**config.mk**
```make
export PLATFORM = asap7
export DESIGN_NAME = uart_rx_frontend_flat
export DESIGN_NICKNAME = d
export VERILOG_FILES = /design/src/rtl/uart_rx_frontend_if.sv /design/src/rtl/uart_rx_frontend.sv /design/src/flat_wrapper.sv
export SDC_FILE = /design/constraint.sdc
export NUM_CORES = 1
export LEC_CHECK = 0
export CORE_MARGIN = 1
export CORE_UTILIZATION = 48
export CORNER = WC
export DETAILED_ROUTE_END_ITERATION = 10
export DONT_BUFFER_PORTS = 1
export PLACE_DENSITY = 0.71
export RECOVER_POWER = 50
export SETUP_SLACK_MARGIN = 20.0
export SYNTH_ARGS = -nofsm -noshare
export SYNTH_HDL_FRONTEND = slang
export SYNTH_SLANG_ARGS = --single-unit
```
**constraint.sdc**
```tcl
# times in ps, capacitances in fF
create_clock -name sysclk -period 470 [get_ports sysclk]
set_clock_uncertainty 20 [all_clocks]
set_input_delay 23.5 -clock sysclk [delete_from_list [all_inputs] [get_ports sysclk]]
set_output_delay 23.5 -clock sysclk [all_outputs]
set_load 10 [all_outputs]
```
**src/rtl/uart_rx_frontend_if.sv**
```systemverilog
// rtl/uart_rx_frontend_if.sv - processor read-path bundle for the UART receive front end
interface uart_rx_frontend_if;
  logic       rd;
  logic [7:0] rx_data;
  logic       rx_ready;
  logic       frame_err;
  logic       overrun;

  // processor side: issues the read acknowledge, observes data and status
  modport master (
    output rd,
    input  rx_data,
    input  rx_ready,
    input  frame_err,
    input  overrun
  );

  // receiver side: owns data and status, consumes the read acknowledge
  modport slave (
    input  rd,
    output rx_data,
    output rx_ready,
    output frame_err,
    output overrun
  );
endinterface

```
**src/rtl/uart_rx_frontend.sv**
```systemverilog
// rtl/uart_rx_frontend.sv - 16x oversampling 8N1 receiver with one-byte holding register and sticky status
module uart_rx_frontend #(
  parameter int CLK_HZ = 100_000_000,
  parameter int BAUD   = 9600,
  parameter int DIV    = CLK_HZ / (BAUD * 16)
) (
  input  logic               sysclk,
  input  logic               reset,
  input  logic               UART_RX,
  uart_rx_frontend_if.slave  bus
);

  localparam int TW = (DIV > 1) ? $clog2(DIV) : 1;

  typedef enum logic [2:0] {
    S_IDLE  = 3'd0,
    S_START = 3'd1,
    S_DATA  = 3'd2,
    S_STOP  = 3'd3,
    S_BREAK = 3'd4
  } state_t;

  state_t        state;
  state_t        state_nxt;

  logic          rx_meta;
  logic          rxs;
  logic [TW-1:0] tcnt;
  logic          tick;
  logic [3:0]    scnt;
  logic [2:0]    bcnt;
  logic [7:0]    shreg;

  logic [7:0]    rx_data_q;
  logic          rx_ready_q;
  logic          frame_err_q;
  logic          overrun_q;

  // decoded events from the receive FSM
  logic          start_go;
  logic          start_mid;
  logic          bit_sample;
  logic          byte_done;
  logic          frame_bad;

  assign tick = (tcnt == TW'(DIV - 1));

  // two-flop synchronizer; resets to the idle-high line level
  always_ff @(posedge sysclk) begin
    if (reset) begin
      rx_meta <= 1'b1;
      rxs     <= 1'b1;
    end else begin
      rx_meta <= UART_RX;
      rxs     <= rx_meta;
    end
  end

  // FSM state register
  always_ff @(posedge sysclk) begin
    if (reset) begin
      state <= S_IDLE;
    end else begin
      state <= state_nxt;
    end
  end

  // FSM next-state: start detect, mid-start glitch filter, 8 data bits, stop check, break wait
  always_comb begin
    state_nxt = state;
    unique case (state)
      S_IDLE: begin
        if (!rxs) state_nxt = S_START;
      end
      S_START: begin
        if (tick && scnt == 4'd7) state_nxt = rxs ? S_IDLE : S_DATA;
      end
      S_DATA: begin
        if (tick && scnt == 4'd15 && bcnt == 3'd7) state_nxt = S_STOP;
      end
      S_STOP: begin
        if (tick && scnt == 4'd15) state_nxt = rxs ? S_IDLE : S_BREAK;
      end
      S_BREAK: begin
        if (rxs) state_nxt = S_IDLE;
      end
      default: state_nxt = S_IDLE;
    endcase
  end

  // FSM outputs: single-cycle event strobes that drive the datapath
  always_comb begin
    start_go   = 1'b0;
    start_mid  = 1'b0;
    bit_sample = 1'b0;
    byte_done  = 1'b0;
    frame_bad  = 1'b0;
    unique case (state)
      S_IDLE:  start_go   = !rxs;
      S_START: start_mid  = tick && (scnt == 4'd7);
      S_DATA:  bit_sample = tick && (scnt == 4'd15);
      S_STOP: begin
        byte_done = tick && (scnt == 4'd15) && rxs;
        frame_bad = tick && (scnt == 4'd15) && !rxs;
      end
      S_BREAK: ;
      default: ;
    endcase
  end

  // oversample divider plus sample/bit counters; realigned to the start edge so
  // every later sample lands mid-bit
  always_ff @(posedge sysclk) begin
    if (reset) begin
      tcnt <= '0;
      scnt <= 4'd0;
      bcnt <= 3'd0;
    end else begin
      if (start_go || tick) tcnt <= '0;
      else                  tcnt <= tcnt + TW'(1);

      if (start_go || start_mid) scnt <= 4'd0;
      else if (tick)             scnt <= scnt + 4'd1;

      if (start_mid)       bcnt <= 3'd0;
      else if (bit_sample) bcnt <= bcnt + 3'd1;
    end
  end

  // LSB-first assembly of the incoming character
  always_ff @(posedge sysclk) begin
    if (reset) begin
      shreg <= 8'h00;
    end else if (bit_sample) begin
      shreg[bcnt] <= rxs;
    end
  end

  // holding register and status; a completing byte or bad stop bit takes
  // priority over a read acknowledge in the same cycle
  always_ff @(posedge sysclk) begin
    if (reset) begin
      rx_data_q   <= 8'h00;
      rx_ready_q  <= 1'b0;
      frame_err_q <= 1'b0;
      overrun_q   <= 1'b0;
    end else begin
      if (byte_done) begin
        rx_data_q  <= shreg;
        rx_ready_q <= 1'b1;
        overrun_q  <= bus.rd ? 1'b0 : (overrun_q | rx_ready_q);
      end else if (bus.rd) begin
        rx_ready_q <= 1'b0;
        overrun_q  <= 1'b0;
      end

      if (frame_bad)   frame_err_q <= 1'b1;
      else if (bus.rd) frame_err_q <= 1'b0;
    end
  end

  assign bus.rx_data   = rx_data_q;
  assign bus.rx_ready  = rx_ready_q;
  assign bus.frame_err = frame_err_q;
  assign bus.overrun   = overrun_q;

endmodule

```
**src/flat_wrapper.sv**
```systemverilog
// flat-port wrapper written by rule: the top's interface ports become plain ports
module uart_rx_frontend_flat 
#(
  parameter int CLK_HZ = 100_000_000,
  parameter int BAUD   = 9600,
  parameter int DIV    = CLK_HZ / (BAUD * 16)
)
  (sysclk, reset, UART_RX, bus_rd, bus_rx_data, bus_rx_ready, bus_frame_err, bus_overrun);
  uart_rx_frontend_if bus_i ();
  input  logic sysclk;
  input  logic reset;
  input  logic UART_RX;
  input wire logic [$bits(bus_i.rd)-1:0] bus_rd;
  output wire logic [$bits(bus_i.rx_data)-1:0] bus_rx_data;
  output wire logic [$bits(bus_i.rx_ready)-1:0] bus_rx_ready;
  output wire logic [$bits(bus_i.frame_err)-1:0] bus_frame_err;
  output wire logic [$bits(bus_i.overrun)-1:0] bus_overrun;
  assign bus_i.rd = bus_rd;
  assign bus_rx_data = bus_i.rx_data;
  assign bus_rx_ready = bus_i.rx_ready;
  assign bus_frame_err = bus_i.frame_err;
  assign bus_overrun = bus_i.overrun;
  uart_rx_frontend #(.CLK_HZ(CLK_HZ), .BAUD(BAUD), .DIV(DIV)) u_core (.sysclk(sysclk), .reset(reset), .UART_RX(UART_RX), .bus(bus_i));
endmodule
```
==> summary.txt <==
Outcome
  – Status: finished with violations
  – Failing checks: setup timing

Synthesis
  – Gate Count Post-Synth: ~230
  – FFs w/ async S/R, synth: 0%
  – Synth area leader: DFFHQNx1
  – Synth top area cells: DFFHQNx1 41%, NAND2x1 7.2%, OA211x2 5.6%
  – Register area share after synthesis: 40.8%
  – Syn nets: 237
  – Netlist Area Pre-Place: slightly below 30 um^2
  – Synth top cells by count: 41 x DFFHQNx1, 30 x INVx1, 24 x NAND2x1
  – Syn_area_per_cell: 0.126 um^2
  – Synth warn: 1
  – Ys flop type: DFFHQNx1
  – FF+latch count, synth: 41
  – Count leader, synth: DFFHQNx1
  – Post-synth cell types: 28
  – Share of the synthesized area in the top cell type: 40.8%

Power and ir drop
  – Sw Share: between 20% and 30%
  – Peak VDD IR: around 0.94 mV
  – Switch Pwr: 0.0000320 W
  – Int Power: between 0.0001 and 0.00015 W
  – Reg power frac: about 60%
  – Leak: 462 nW
  – Combinational share of power: 9.6%
  – Pwr dens: approximately 4000 nW/um^2
  – Clock network fraction of design power: 30.2%

Floorplanning
  – Initial Util: 49.9%
  – Std-Cell Rows: 28
  – Die width: about 9.8 um
  – Area of the core: 58.8 um^2
  – DIE AREA: between 90 and 100 um^2
  – IO Pins: 15
  – Die Height: 9.82 um

Setup path
  – Critical Path AT: between 500 and 600 ps
  – Max stage delay on crit path: approximately 95 ps
  – Crit-path leading delay family: simple AND/OR/NAND/NOR gates
  – Worst path cell trace: INVx2, OR4x1, OR5x1, BUFx3, OR5x1, NAND2x1, OA211x2
  – Crit Path Class: reg -> reg
  – CP Capture Type: flip-flop
  – CP Launch Type: flip-flop
  – Most frequent cell on the critical path: OR5x1
  – Crit-path slowest cell: DFFHQNx1
  – Worst EP required: 509 ps
  – Buf+Inv Stages, Crit Path: 2
  – Max FO, Critical Path: 6

Finish
  – Area Growth Syn to Fin: 16.1%
  – Nets: 274
  – Number of diodes: 0
  – Share of cells above drive strength 1: 40.4%
  – Final std cells w/o fill: 326

Timing
  – Rel. slew slack: approximately 48%
  – Slew @ Worst Pin: 167 ps
  – Final period util: 103%
  – Max Clock Freq: 2060 MHz
  – Unrepaired setup endpoints after global routing: yes
  – Min Tclk post-route: 485 ps
  – Final hold slack: 10.5 ps
  – Setup ws final: -14.8 ps
  – Final hold vios: 0
  – Final number of setup-violating endpoints: 6
  – Max Slew Vio Count: 0

Global route
  – Vias in the first global route: 1,840
  – First-pass GRT wire length: 760 um
  – Largest net degree at the start of global routing: 17
  – Gr ovfl total: 0
  – GRT Total Usage: 6.02%

CTS
  – CTS Buffer Depth: 2
  – CTS tree: built
  – H-Tree Depth: 2
  – Root Buffer Master: BUFx2
  – Worst-Skew Late Latency: just over 80 ps
  – # clock sinks: between 40 and 50
  – Clock-pin slew on the worst setup and hold paths: about 56 ps
  – CTS Buf Count: 5

Drt
  – Vias/cell: 6.01
  – Routed len/inst: 1.39 um
  – Routed WL: 453 um
  – Drt pass-1 iters: 2
  – Initial drt markers: 22
  – Antenna Violating Nets Remaining: 0
  – Vias: 1,959
  – DRC: 0

Place
  – Inst Count DP: 292
  – Port bufs: 0
  – Routability Congestion: 0.530
  – Hpwl dp: 313 um

Run
  – Max_cap viols: 0

Worst hold path
  – Hold WC Path Type: in -> reg
==> final cells by class <==
type	count	area [um^2]
Fill cell	308	24.7
Multi-Input combinational cell	137	14.2
Sequential cell	41	12.0
Timing Repair Buffer	53	4.16
Tap cell	56	1.63
Inverter	32	1.44
Clock buffer	6	0.569
Clock inverter	1	0.0729
==> worst paths after layout <==
path / start / to / slack [ps] / depth (start not counted)
setup / recovery: u_core.tcnt[2] / u_core.shreg[6] / -15 / 7
hold / removal: reset / u_core.state[2] / 11 / 5
setup reg to reg: u_core.tcnt[2] / u_core.shreg[6] / -15 / 7
hold reg to reg: u_core.rx_meta / u_core.rxs / 48 / 1
==> metrics by stage <==
stage	TNS, ps	total power (W)	worst slack [ps]	utilization, %	area, um^2
final	-40.5	0.000138	-14.8	57.9	34.1
after global routing	-125	0.000142	-25.8	57.9	34.1
after CTS	-69.8	0.000138	-14.0	57.6	33.9
after detailed placement	-43.4	0.0000968	-10.1	53.1	31.2
after global placement	-17.0	0.0000968	-4.22	53.1	31.2
after floorplan	-168	0.0000955	-28.2	-	29.7
==> per-layer routing <==
| metal | GRT usage (%) | vias to the layer above | routed length [um] |
|---|---|---|---|
| M7 | 0 | - | 0 |
| M6 | 0 | 0 | 0 |
| M5 | 2.34 | 0 | 13 |
| M4 | 1.62 | 16 | 26 |
| M3 | 12.3 | 64 | 227 |
| M2 | 12.9 | 1033 | 186 |
| M1 | - | 846 | - |
==> placed cells by master (no fill, tap or decap), drive strengths merged, types with 2 or more instances in the layout <==
cell and instances:
OR2 7, OR5 8, AND5 2, DFFHQN 41, AND3 18, NOR2 7
AND4 6, OR4 5, AND2 9, NAND2 24, OAI21 5, BUF 59
AOI21 3, OA211 14, OA21 5, XNOR2 3, OR3 10, INV 33
XOR2 4, AO21 4
==> worst reg2reg max path, stage by stage, from the launching register on <==
cell and delay, ps:
DFFHQNx1 95, INVx2 17, OR4x1 62, OR5x1 88, BUFx3 42, OR5x1 81, NAND2x1 20, OA211x2 41
==> registers in the layout, indices dropped and copies added, names as in the netlist <==
name / flops
u_core.bus.overrun: 1
u_core.rx_meta: 1
u_core.bus.rx_data: 8
u_core.shreg: 8
u_core.bcnt: 3
u_core.state: 3
u_core.bus.frame_err: 1
u_core.tcnt: 10
u_core.rxs: 1
u_core.scnt: 4
u_core.bus.rx_ready: 1
==> power groups by stage <==
stage | clock network [W] | logic (W) | registers (W)
after detailed placement | 0 | 0.0000103 | 0.0000865
after floorplan | 0 | 0.00000830 | 0.0000872
final | 0.0000416 | 0.0000132 | 0.0000830
after CTS | 0.0000423 | 0.0000131 | 0.0000830
after global placement | 0 | 0.0000103 | 0.0000865
after global routing | 0.0000445 | 0.0000139 | 0.0000831
==> kinds of logic (layout without fill, tap and decap cells) <==
| logic type | after synthesis | count (layout) | synth area share (%) |
|---|---|---|---|
| DFF | 41 | 41 | 40.8 |
| buffers and inverters | 55 | 92 | 11.4 |
| and+or+nand+nor | 97 | 97 | 31.0 |
| xor gates and xnor gates | 7 | 7 | 3.83 |
| AOI/OAI and AO/OA | 33 | 33 | 13.1 |
==> timing repair <==
item | in CTS | in global routing
hold buffers | 20 | 1
hold endpoints to repair | 27 | 1
gates resized for setup | 13 | 1
endpoints found under the setup margin | 22 | 25
pin swaps | 6 | 11
gates cloned | 1 | 0
setup buffers | 3 | 3
No activity file was read; power rests on OpenSTA's default activity.
